[config.mk]
export PLATFORM = asap7
export DESIGN_NAME = line_raster_engine_flat
export DESIGN_NICKNAME = d
export VERILOG_FILES = /design/src/rtl/line_raster_engine_if.sv /design/src/rtl/line_raster_engine.sv /design/src/flat_wrapper.sv
export SDC_FILE = /design/constraint.sdc
export NUM_CORES = 1
export LEC_CHECK = 0
export BUFFER_PORTS_ARGS = -buffer_cell BUFx2_ASAP7_75t_R
export CAP_MARGIN = 0
export CORE_ASPECT_RATIO = 1.25
export CORE_MARGIN = 1
export CORE_UTILIZATION = 50
export CORNER = BC
export DETAILED_ROUTE_END_ITERATION = 10
export PLACE_DENSITY = 0.76
export SYNTH_ARGS = -nofsm -noshare
export SYNTH_HDL_FRONTEND = slang
export SYNTH_SLANG_ARGS = --single-unit
[constraint.sdc]
# times in ps, capacitances in fF
create_clock -name clk -period 710 [get_ports clk]
set_clock_uncertainty 10 [all_clocks]
set_input_delay 71 -clock clk [delete_from_list [all_inputs] [get_ports clk]]
set_output_delay 71 -clock clk [all_outputs]
set_load 5 [all_outputs]
[src/rtl/line_raster_engine_if.sv]
// ---------------------------------------------------------------------------
// line_raster_engine_if
//   Groups the command handshake, the address/write-data FIFO bus and the
//   status outputs of line_raster_engine.
//   Command side : cmd_valid/cmd_ready handshake, cmd_x0/y0/x1/y1 endpoints,
//                  cmd_color, cmd_base (and cmd_pattern when the macro
//                  LINE_RASTER_PATTERN_EN is defined).
//   Memory side  : af_full/af_addr_din/af_wr_en (address FIFO),
//                  wdf_full/wdf_din/wdf_mask_din/wdf_wr_en (data FIFO).
//   Status       : busy, line_done.
//   Modports     : master = command source / FIFO model, slave = engine.
// ---------------------------------------------------------------------------
interface line_raster_engine_if #(
    parameter int COORD_W = 10,
    parameter int ADDR_W  = 31,
    parameter int COLOR_W = 24
);
    logic               cmd_valid;
    logic               cmd_ready;
    logic [COORD_W-1:0] cmd_x0;
    logic [COORD_W-1:0] cmd_y0;
    logic [COORD_W-1:0] cmd_x1;
    logic [COORD_W-1:0] cmd_y1;
    logic [COLOR_W-1:0] cmd_color;
    logic [ADDR_W-1:0]  cmd_base;
`ifdef LINE_RASTER_PATTERN_EN
    logic [15:0]        cmd_pattern;
`endif
    logic               af_full;
    logic               wdf_full;
    logic [ADDR_W-1:0]  af_addr_din;
    logic               af_wr_en;
    logic [127:0]       wdf_din;
    logic [15:0]        wdf_mask_din;
    logic               wdf_wr_en;
    logic               busy;
    logic               line_done;

`ifdef LINE_RASTER_PATTERN_EN
    modport master (
        output cmd_valid, cmd_x0, cmd_y0, cmd_x1, cmd_y1, cmd_color, cmd_base,
               cmd_pattern, af_full, wdf_full,
        input  cmd_ready, af_addr_din, af_wr_en, wdf_din, wdf_mask_din,
               wdf_wr_en, busy, line_done
    );
    modport slave (
        input  cmd_valid, cmd_x0, cmd_y0, cmd_x1, cmd_y1, cmd_color, cmd_base,
               cmd_pattern, af_full, wdf_full,
        output cmd_ready, af_addr_din, af_wr_en, wdf_din, wdf_mask_din,
               wdf_wr_en, busy, line_done
    );
`else
    modport master (
        output cmd_valid, cmd_x0, cmd_y0, cmd_x1, cmd_y1, cmd_color, cmd_base,
               af_full, wdf_full,
        input  cmd_ready, af_addr_din, af_wr_en, wdf_din, wdf_mask_din,
               wdf_wr_en, busy, line_done
    );
    modport slave (
        input  cmd_valid, cmd_x0, cmd_y0, cmd_x1, cmd_y1, cmd_color, cmd_base,
               af_full, wdf_full,
        output cmd_ready, af_addr_din, af_wr_en, wdf_din, wdf_mask_din,
               wdf_wr_en, busy, line_done
    );
`endif
endinterface

[src/rtl/line_raster_engine.sv]
// ---------------------------------------------------------------------------
// line_raster_engine
//   Bresenham line rasteriser. Accepts one line command at a time and writes
//   one pixel per address/data pair into a 128-bit memory FIFO interface
//   (one address beat + two 128-bit data beats covering 8 pixels of 32 bits).
//   Ports:
//     clk   - clock
//     rst_n - asynchronous active-low reset, forces IDLE immediately
//     bus   - line_raster_engine_if.slave (command, FIFO and status signals)
//   Optional feature: define LINE_RASTER_PATTERN_EN to add cmd_pattern, a
//   16-bit repeating stipple mask; pixels whose pattern bit is 0 are walked
//   but not written.
// ---------------------------------------------------------------------------
module line_raster_engine #(
    parameter int COORD_W = 10,
    parameter int ADDR_W  = 31,
    parameter int COLOR_W = 24
) (
    input  logic                clk,
    input  logic                rst_n,
    line_raster_engine_if.slave bus
);
    localparam int SW = COORD_W + 2;

    typedef enum logic [2:0] {
        S_IDLE,
        S_SETUP,
        S_PLOT,
        S_BEAT0,
        S_BEAT1
    } state_t;

    state_t r_state, w_state_nxt;

    logic [COORD_W-1:0]   r_cx0, r_cy0, r_cx1, r_cy1;
    logic [COLOR_W-1:0]   r_color;
    logic [ADDR_W-1:0]    r_base;
    logic [COORD_W-1:0]   r_x, r_y, r_xend, r_row, r_col;
    logic signed [SW-1:0] r_err, r_dx, r_ady;
    logic                 r_steep, r_ydec;
`ifdef LINE_RASTER_PATTERN_EN
    logic [15:0]          r_pattern;
    logic [3:0]           r_idx;
`endif

    logic signed [SW-1:0] w_ddx, w_ddy, w_adx, w_ady0, w_deltax, w_dyb, w_abs_dy;
    logic signed [SW-1:0] w_err_sub, w_err_nxt;
    logic [COORD_W-1:0]   w_ax0, w_ay0, w_ax1, w_ay1, w_bx0, w_by0, w_bx1, w_by1;
    logic [COORD_W-1:0]   w_y_nxt;
    logic                 w_steep, w_swap, w_last, w_skip, w_step;
    logic                 w_af_we, w_wdf_we, w_done;
    logic [15:0]          w_mask, w_nib_mask;
    logic [2*COORD_W-2:0] w_addr_off;

    // Line setup: octant fold (steep swap, then left-to-right ordering)
    always_comb begin
        w_ddx    = SW'(r_cx1) - SW'(r_cx0);
        w_ddy    = SW'(r_cy1) - SW'(r_cy0);
        w_adx    = w_ddx[SW-1] ? -w_ddx : w_ddx;
        w_ady0   = w_ddy[SW-1] ? -w_ddy : w_ddy;
        w_steep  = w_ady0 > w_adx;
        w_ax0    = w_steep ? r_cy0 : r_cx0;
        w_ay0    = w_steep ? r_cx0 : r_cy0;
        w_ax1    = w_steep ? r_cy1 : r_cx1;
        w_ay1    = w_steep ? r_cx1 : r_cy1;
        w_swap   = w_ax0 > w_ax1;
        w_bx0    = w_swap ? w_ax1 : w_ax0;
        w_by0    = w_swap ? w_ay1 : w_ay0;
        w_bx1    = w_swap ? w_ax0 : w_ax1;
        w_by1    = w_swap ? w_ay0 : w_ay1;
        w_deltax = SW'(w_bx1) - SW'(w_bx0);
        w_dyb    = SW'(w_by1) - SW'(w_by0);
        w_abs_dy = w_dyb[SW-1] ? -w_dyb : w_dyb;
    end

    // Bresenham step
    always_comb begin
        w_err_sub = r_err - r_ady;
        w_err_nxt = w_err_sub[SW-1] ? w_err_sub + r_dx : w_err_sub;
        w_y_nxt   = r_y;
        if (w_err_sub[SW-1])
            w_y_nxt = r_ydec ? r_y - COORD_W'(1) : r_y + COORD_W'(1);
    end

    assign w_last = (r_x == r_xend);
`ifdef LINE_RASTER_PATTERN_EN
    assign w_skip = !r_pattern[r_idx];
`else
    assign w_skip = 1'b0;
`endif

    // Nibble of the 8-pixel block occupied by this pixel; col[2] picks the beat
    assign w_nib_mask = ~(16'hF000 >> {r_col[1:0], 2'b00});

    always_ff @(posedge clk or negedge rst_n) begin
        if (!rst_n) r_state <= S_IDLE;
        else        r_state <= w_state_nxt;
    end

    always_comb begin
        w_state_nxt = r_state;
        w_af_we     = 1'b0;
        w_wdf_we    = 1'b0;
        w_done      = 1'b0;
        w_step      = 1'b0;
        w_mask      = 16'hFFFF;
        case (r_state)
            S_IDLE:  if (bus.cmd_valid) w_state_nxt = S_SETUP;
            S_SETUP: w_state_nxt = S_PLOT;
            S_PLOT: begin
                if (w_skip) begin
                    w_step = 1'b1;
                    if (w_last) begin
                        w_done      = 1'b1;
                        w_state_nxt = S_IDLE;
                    end
                end else begin
                    w_state_nxt = S_BEAT0;
                end
            end
            S_BEAT0: begin
                if (!r_col[2]) w_mask = w_nib_mask;
                w_af_we  = !bus.af_full && !bus.wdf_full;
                w_wdf_we = w_af_we;
                if (w_af_we) w_state_nxt = S_BEAT1;
            end
            S_BEAT1: begin
                if (r_col[2]) w_mask = w_nib_mask;
                w_wdf_we = !bus.wdf_full;
                if (w_wdf_we) begin
                    w_step = 1'b1;
                    if (w_last) begin
                        w_done      = 1'b1;
                        w_state_nxt = S_IDLE;
                    end else begin
                        w_state_nxt = S_PLOT;
                    end
                end
            end
            default: w_state_nxt = S_IDLE;
        endcase
    end

    always_ff @(posedge clk or negedge rst_n) begin
        if (!rst_n) begin
            r_cx0   <= '0;
            r_cy0   <= '0;
            r_cx1   <= '0;
            r_cy1   <= '0;
            r_color <= '0;
            r_base  <= '0;
            r_x     <= '0;
            r_y     <= '0;
            r_xend  <= '0;
            r_row   <= '0;
            r_col   <= '0;
            r_err   <= '0;
            r_dx    <= '0;
            r_ady   <= '0;
            r_steep <= 1'b0;
            r_ydec  <= 1'b0;
`ifdef LINE_RASTER_PATTERN_EN
            r_pattern <= '0;
            r_idx     <= '0;
`endif
        end else begin
            if (r_state == S_IDLE && bus.cmd_valid) begin
                r_cx0   <= bus.cmd_x0;
                r_cy0   <= bus.cmd_y0;
                r_cx1   <= bus.cmd_x1;
                r_cy1   <= bus.cmd_y1;
                r_color <= bus.cmd_color;
                r_base  <= bus.cmd_base;
`ifdef LINE_RASTER_PATTERN_EN
                r_pattern <= bus.cmd_pattern;
`endif
            end
            if (r_state == S_SETUP) begin
                r_x     <= w_bx0;
                r_y     <= w_by0;
                r_xend  <= w_bx1;
                r_dx    <= w_deltax;
                r_ady   <= w_abs_dy;
                r_err   <= w_deltax >>> 1;
                r_steep <= w_steep;
                r_ydec  <= !(w_by1 > w_by0);
`ifdef LINE_RASTER_PATTERN_EN
                r_idx   <= '0;
`endif
            end
            if (r_state == S_PLOT) begin
                r_row <= r_steep ? r_x : r_y;
                r_col <= r_steep ? r_y : r_x;
            end
            if (w_step && !w_last) begin
                r_x   <= r_x + COORD_W'(1);
                r_y   <= w_y_nxt;
                r_err <= w_err_nxt;
`ifdef LINE_RASTER_PATTERN_EN
                r_idx <= r_idx + 4'd1;
`endif
            end
        end
    end

    assign w_addr_off       = {r_row, r_col[COORD_W-1:3], 2'b00};
    assign bus.af_addr_din  = r_base + ADDR_W'(w_addr_off);
    assign bus.wdf_din      = {4{32'(r_color)}};
    assign bus.wdf_mask_din = w_mask;
    assign bus.af_wr_en     = w_af_we;
    assign bus.wdf_wr_en    = w_wdf_we;
    assign bus.line_done    = w_done;
    assign bus.busy         = (r_state != S_IDLE);
    assign bus.cmd_ready    = (r_state == S_IDLE) && rst_n;
endmodule

[src/flat_wrapper.sv]
// flat-port wrapper written by rule: the top's interface ports become plain ports
module line_raster_engine_flat 
#(
    parameter int COORD_W = 10,
    parameter int ADDR_W  = 31,
    parameter int COLOR_W = 24
)
  (clk, rst_n, bus_cmd_valid, bus_cmd_x0, bus_cmd_y0, bus_cmd_x1, bus_cmd_y1, bus_cmd_color, bus_cmd_base, bus_af_full, bus_wdf_full, bus_cmd_ready, bus_af_addr_din, bus_af_wr_en, bus_wdf_din, bus_wdf_mask_din, bus_wdf_wr_en, bus_busy, bus_line_done);
  line_raster_engine_if #(.COORD_W(COORD_W), .ADDR_W(ADDR_W), .COLOR_W(COLOR_W)) bus_i ();
  input  logic clk;
  input  logic rst_n;
  input wire logic [$bits(bus_i.cmd_valid)-1:0] bus_cmd_valid;
  input wire logic [$bits(bus_i.cmd_x0)-1:0] bus_cmd_x0;
  input wire logic [$bits(bus_i.cmd_y0)-1:0] bus_cmd_y0;
  input wire logic [$bits(bus_i.cmd_x1)-1:0] bus_cmd_x1;
  input wire logic [$bits(bus_i.cmd_y1)-1:0] bus_cmd_y1;
  input wire logic [$bits(bus_i.cmd_color)-1:0] bus_cmd_color;
  input wire logic [$bits(bus_i.cmd_base)-1:0] bus_cmd_base;
  input wire logic [$bits(bus_i.af_full)-1:0] bus_af_full;
  input wire logic [$bits(bus_i.wdf_full)-1:0] bus_wdf_full;
  output wire logic [$bits(bus_i.cmd_ready)-1:0] bus_cmd_ready;
  output wire logic [$bits(bus_i.af_addr_din)-1:0] bus_af_addr_din;
  output wire logic [$bits(bus_i.af_wr_en)-1:0] bus_af_wr_en;
  output wire logic [$bits(bus_i.wdf_din)-1:0] bus_wdf_din;
  output wire logic [$bits(bus_i.wdf_mask_din)-1:0] bus_wdf_mask_din;
  output wire logic [$bits(bus_i.wdf_wr_en)-1:0] bus_wdf_wr_en;
  output wire logic [$bits(bus_i.busy)-1:0] bus_busy;
  output wire logic [$bits(bus_i.line_done)-1:0] bus_line_done;
  assign bus_i.cmd_valid = bus_cmd_valid;
  assign bus_i.cmd_x0 = bus_cmd_x0;
  assign bus_i.cmd_y0 = bus_cmd_y0;
  assign bus_i.cmd_x1 = bus_cmd_x1;
  assign bus_i.cmd_y1 = bus_cmd_y1;
  assign bus_i.cmd_color = bus_cmd_color;
  assign bus_i.cmd_base = bus_cmd_base;
  assign bus_i.af_full = bus_af_full;
  assign bus_i.wdf_full = bus_wdf_full;
  assign bus_cmd_ready = bus_i.cmd_ready;
  assign bus_af_addr_din = bus_i.af_addr_din;
  assign bus_af_wr_en = bus_i.af_wr_en;
  assign bus_wdf_din = bus_i.wdf_din;
  assign bus_wdf_mask_din = bus_i.wdf_mask_din;
  assign bus_wdf_wr_en = bus_i.wdf_wr_en;
  assign bus_busy = bus_i.busy;
  assign bus_line_done = bus_i.line_done;
  line_raster_engine #(.COORD_W(COORD_W), .ADDR_W(ADDR_W), .COLOR_W(COLOR_W)) u_core (.clk(clk), .rst_n(rst_n), .bus(bus_i));
endmodule
==> metrics.yaml, run 1 <==
finish:
  top_regs: "u_core.r_base x31, u_core.r_color x24, u_core.r_err x12"
  multi_input_area_um2: 143
  nFillCells: 2362
  nets: 2376
  diodes: 0
  drive_above_1_share_pct: 39.3
  final_cell_mix: "241 x BUFx2, 226 x AO21x1, 182 x DFFASRHQNx1, 182 x TIEHIx1, 176 x INVx1"
  registers.top_by_ff_count: "u_core.r_base"
  final_util_pct: 58.1
  largest_reg_flops: 31
  area_growth_pct: 14.7
  seq_area_um2: 69.0
  mostFrequentLayoutCell: "BUFx2"
worst_setup_path:
  cp_max_fo: 3
  worstSetupStartpointType: "register"
  reg2reg_slack_ps: 6
  crit_required_ps: 629
  r2r_cells: 26
  critPathCaptureType: "output port"
  critPathKind: "reg -> out"
  critPathMostFrequentCell: "MAJx2"
  arrival_ps: 676
  cp_slowest_stage_delay_ps: 45
  crit_path_top_delay_cell: "DFFASRHQNx1"
synthesis:
  yosysWarnings: 1
  yosys.cell_types.count: 52
  synth_cells: 1876
  synth_top_area_share_pct: 29.2
  ys_top_cells_by_area: "DFFASRHQNx1 29%, AO21x1 8.4%, BUFx2 5.9%"
  yosysSeqAreaShare_pct: 29.2
  ys_dominant_reg_cell: "DFFASRHQNx1"
  synth-async-reset-ratio_pct: 100
  synthesis.area_um2: 236
  synth-seq-cells: 182
  postSynthAreaPerCell_um2: 0.126
  synth_area_leader_cell: "DFFASRHQNx1"
grt:
  track_usage_pct: 11.6
  grt_pass1_wl_um: 8500
  grt_pass1_vias: 16300
  overflow: 0
  grt_max_degree: 81
floorplan:
  floorplan.initialDensity_pct: 50.6
  dieArea_um2: 563
  die_w_um: 21.4
  core_um2: 466
  rows: 89
  pin_count: 280
  die_h_um: 26.3
detailed_routing:
  vias_per_cell: 7.39
  wl_um: 5570
  wl_per_cell_um: 2.28
  drt-initial-drc-count: 465
  drcViolationCount: 0
  drtAntennaViolNets: 0
  first_pass_iters: 4
  vias: 18000
clock_network:
  cts_tree: "done"
  cts_hold_buffers: 0
  clk_latency_ps: 69
  path_clk_slew_ps: 13
  cts_root_buf: "BUFx8"
  cts_buffer_depth: 2
  numCtsBuffers: 17
  htree_levels: 4
  numClockSinks: 182
sta:
  worst_pin_slew_ps: 279
  setup_viol: 5
  slew_headroom_pct: 12.7
  final_hold_viol_count: 0
  rsz0062_at_grt: "yes"
  fin_crit_ps: 757
  slew_viol_final: 0
  finalCritPeriodShare_pct: 107
  setup_ws_ps: -46.7
  fmaxAchievable_mhz: 1320
min_path:
  hold_path_depth: 2
  min_path_type: "in -> reg"
place:
  dpl.hpwl_um: 4410
  io_buffer_count: 247
  gp_congestion: 0.627
flow_run:
  maxCapViolCount: 0
run_status:
  status: "finished, violations left"
  violations: "setup timing"
[routing by layer]
layer | vias up | wire, µm | track usage, %
M7 | - | 0 | 0.216
M6 | 2 | 0 | 0.0223
M5 | 2 | 307 | 4.11
M4 | 258 | 617 | 3.13
M3 | 1310 | 2890 | 24.8
M2 | 9783 | 1760 | 24.4
M1 | 6687 | - | -
[cells in the mapped netlist, types with 6 or more instances]
| master | count |
|---|---|
| AOI211x1 | 7 |
| AO211x2 | 9 |
| XNOR2x1 | 11 |
| OR4x1 | 19 |
| AND5x1 | 8 |
| OA211x2 | 48 |
| XNOR2x2 | 79 |
| OR3x1 | 48 |
| NAND3x1 | 10 |
| MAJx2 | 68 |
| AND2x2 | 97 |
| NOR2x1 | 153 |
| OA21x2 | 82 |
| AOI21x1 | 36 |
| AO221x1 | 16 |
| OR5x1 | 11 |
| BUFx3 | 15 |
| OR2x2 | 37 |
| DFFASRHQNx1 | 182 |
| OAI21x1 | 30 |
| AO32x1 | 6 |
| AO22x1 | 12 |
| BUFx6f | 7 |
| AND4x1 | 14 |
| BUFx2 | 191 |
| AND3x1 | 29 |
| XOR2x2 | 51 |
| NAND2x1 | 126 |
| FAx1 | 24 |
| AO21x1 | 226 |
| INVx1 | 177 |
[metrics by stage]
stage	TNS (ps)	setup WS (ps)	cells	hold WS (ps)	instance area, µm²
after detailed placement	-1.58	-1.58	2370	30.8	259
after global routing	-212	-59.5	2441	1.38	271
after global placement	0	9.13	2370	30.4	259
final	-134	-46.7	2441	3.82	271
after CTS	-171	-52.7	2409	2.58	267
after floorplan	0	7.17	2088	29.3	245
[cells by family (layout without fill, tap and decap cells)]
group / after synthesis / after routing / synth area share (%)
buf+inv: 393 / 564 / 10.3
xor+xnor: 141 / 141 / 9.65
simple gates: 561 / 563 / 21.8
other cells: 2 / 214 / 0.0371
flops: 182 / 182 / 29.2
fa+ha+maj: 92 / 92 / 5.86
compound gates: 505 / 507 / 23.2
[repair_timing]
item,CTS,global route
setup endpoints to repair,9,20
pin swaps,13,25
setup buffers,9,29
resized for setup,21,9
gates cloned,0,4
[final timing paths]
| path | start | endpoint |
|---|---|---|
| worst max register to register | u_core.r_cy0[0]$_DFFE_PN0P_ | u_core.r_ady[8]$_DFFE_PN0P_ |
| min in group asynchronous | rst_n | u_core.r_base[0]$_DFFE_PN0P_ |
| worst max-delay path | u_core.r_col[3]$_DFFE_PN0P_ | bus_af_addr_din[30] |
| worst min-delay path | bus_cmd_y1[4] | u_core.r_cy1[4]$_DFFE_PN0P_ |
| worst min register to register | u_core.r_xend[5]$_DFFE_PN0P_ | u_core.r_xend[5]$_DFFE_PN0P_ |
| max in group asynchronous | rst_n | u_core.r_color[2]$_DFFE_PN0P_ |
[layout make-up]
class	instances	share of cell area [%]
clock inverters	10	0.619
flip-flops and latches	182	25.5
multi-input cells	1303	52.9
clock buffers	20	2.14
inverters	179	2.91
repair buffers	355	10.6
well taps	178	1.92
tie cells	214	3.46
[critical path, delay by kind of cell (launching register included)]
family / cells / cell delay [ps]
XOR/XNOR: 1 / 24
buffers and inverters: 4 / 48
adder cells (fa/ha/maj): 16 / 335
flip-flops: 1 / 45
AND/OR/NAND/NOR: 7 / 153
Power of run 1 is not shown: default switching activity piles up to over one toggle a cycle in this logic, so the estimate is an artifact.
==> run 2: changes to the inputs <==
Settings changed: MAX_ROUTING_LAYER from default to M5.
==> metrics.yaml, run 2 (synthesis gave the netlist of run 1 again) <==
worst_setup_path:
  critPathCaptureType: "output port"
  arrival_ps: 669
  worstSetupStartpointType: "register"
  reg2reg_from: "u_core.r_cx0[0]$_DFFE_PN0P_"
  crit_required_ps: 629
  worstSetupStartpoint: "u_core.r_base[2]$_DFFE_PN0P_"
  critPathKind: "reg -> out"
  cp_max_fo: 3
  crit_path_top_delay_cell: "DFFASRHQNx1"
  cp_slowest_stage_delay_ps: 45
  reg2reg_slack_ps: 14
  critPathMostFrequentCell: "MAJx2"
detailed_routing:
  wl_m3_um: 2820
  wl_m2_um: 1840
  first_pass_iters: 4
  wl_um: 5440
  drtAntennaViolNets: 0
  drt-initial-drc-count: 484
  wl_per_cell_um: 2.25
  highest_layer: "M5"
  wl_m4_um: 528
  vias: 17700
  drcViolationCount: 0
  vias_per_cell: 7.32
finish:
  registers.top_by_ff_count: "u_core.r_base"
  final_cells: 2423
  diodes: 0
  mostFrequentLayoutCell: "BUFx2"
  largest_reg_flops: 31
  nFillCells: 2397
  final_cell_mix: "241 x BUFx2, 226 x AO21x1, 182 x DFFASRHQNx1, 182 x TIEHIx1, 175 x INVx1"
  nets: 2356
  top_regs: "u_core.r_base x31, u_core.r_color x24, u_core.r_err x12"
  area_growth_pct: 14.0
  drive_above_1_share_pct: 39.0
grt:
  grt_pass1_wl_um: 8350
  grt_max_degree: 118
  track_usage_pct: 15.0
  grt_pass1_vias: 16100
  overflow: 0
sta:
  rsz0062_at_grt: "yes"
  fmaxAchievable_mhz: 1330
  worst_pin_slew_ps: 365
  tns_ps: -96.9
  hold_ws_ps: 7.60
  slew_headroom_pct: -14.2
  finalCritPeriodShare_pct: 106
  final_hold_viol_count: 0
  fin_crit_ps: 750
  setup_ws_ps: -39.8
  setup_viol: 4
  slew_viol_final: 64
clock_network:
  cts_hold_buffers: 0
  numCtsBuffers: 17
  clk_latency_ps: 66
  htree_levels: 4
  cts_buffer_depth: 2
  cts_root_buf: "BUFx8"
  cts_tree: "done"
  numClockSinks: 182
  path_clk_slew_ps: 12
run_status:
  violations: "slew limit, setup timing"
  status: "finished, violations left"
min_path:
  hold_start: "bus_cmd_y0[2]"
  min_path_type: "in -> reg"
floorplan:
  rows: 89
  die_h_um: 26.3
  core_um2: 466
  floorplan.initialDensity_pct: 50.6
  die_w_um: 21.4
  pin_count: 280
  dieArea_um2: 563
place:
  gp_congestion: 0.697
  io_buffer_count: 247
  dpl_worst_slack_ps: 6.31
  place_inst: 2367
  dpl.hpwl_um: 4360
flow_run:
  maxCapViolCount: 0
==> run 2: final cells by class <==
cell class	instances	area, µm²	share of cell area, %
multi-input combinational	1300	143	53.1
sequential	182	69.0	25.7
timing repair buffer	338	26.7	9.91
tie	214	9.36	3.48
inverter	179	7.89	2.93
clock buffer	19	5.61	2.09
tap	178	5.19	1.93
clock inverter	13	2.36	0.878
==> run 2: repair_timing <==
item | 4_1_cts | 5_1_grt
hold endpoints to repair | 0 | 0
gates cloned | 0 | 1
resized for setup | 17 | 5
pin swaps | 14 | 15
setup endpoints to repair | 8 | 22
setup buffers | 12 | 12
==> run 2: worst paths after layout <==
check	end	cells past startpoint
hold reg to reg	u_core.r_xend[0]$_DFFE_PN0P_	1
min in group asynchronous	u_core.r_base[12]$_DFFE_PN0P_	1
max in group asynchronous	u_core.r_cy0[1]$_DFFE_PN0P_	2
hold / removal	u_core.r_cy0[2]$_DFFE_PN0P_	2
setup reg to reg	u_core.r_ady[5]$_DFFE_PN0P_	26
setup / recovery	bus_af_addr_din[30]	28
==> run 2: routing by layer <==
metal | up-vias | GRT usage (%)
M7 | - | -
M6 | 0 | -
M5 | 0 | 4.00
M4 | 226 | 3.09
M3 | 1143 | 24.5
M2 | 9720 | 24.5
M1 | 6639 | -
==> run 2: metrics by stage <==
step,utilization [%],instance area [µm²]
floorplan,-,245
global placement,55.4,258
detailed placement,55.4,258
CTS,57.5,268
global route,57.7,269
finish,57.7,269
==> run 2: worst max-delay path: cells and delay by family (launching register included) <==
kind	cells	cell delay (ps)
and+or+nand+nor	7	155
buffers and inverters	4	47
DFF	1	45
xor gates and xnor gates	1	25
adders and majority gates	16	330
Power of run 2 is left out for the same reason.
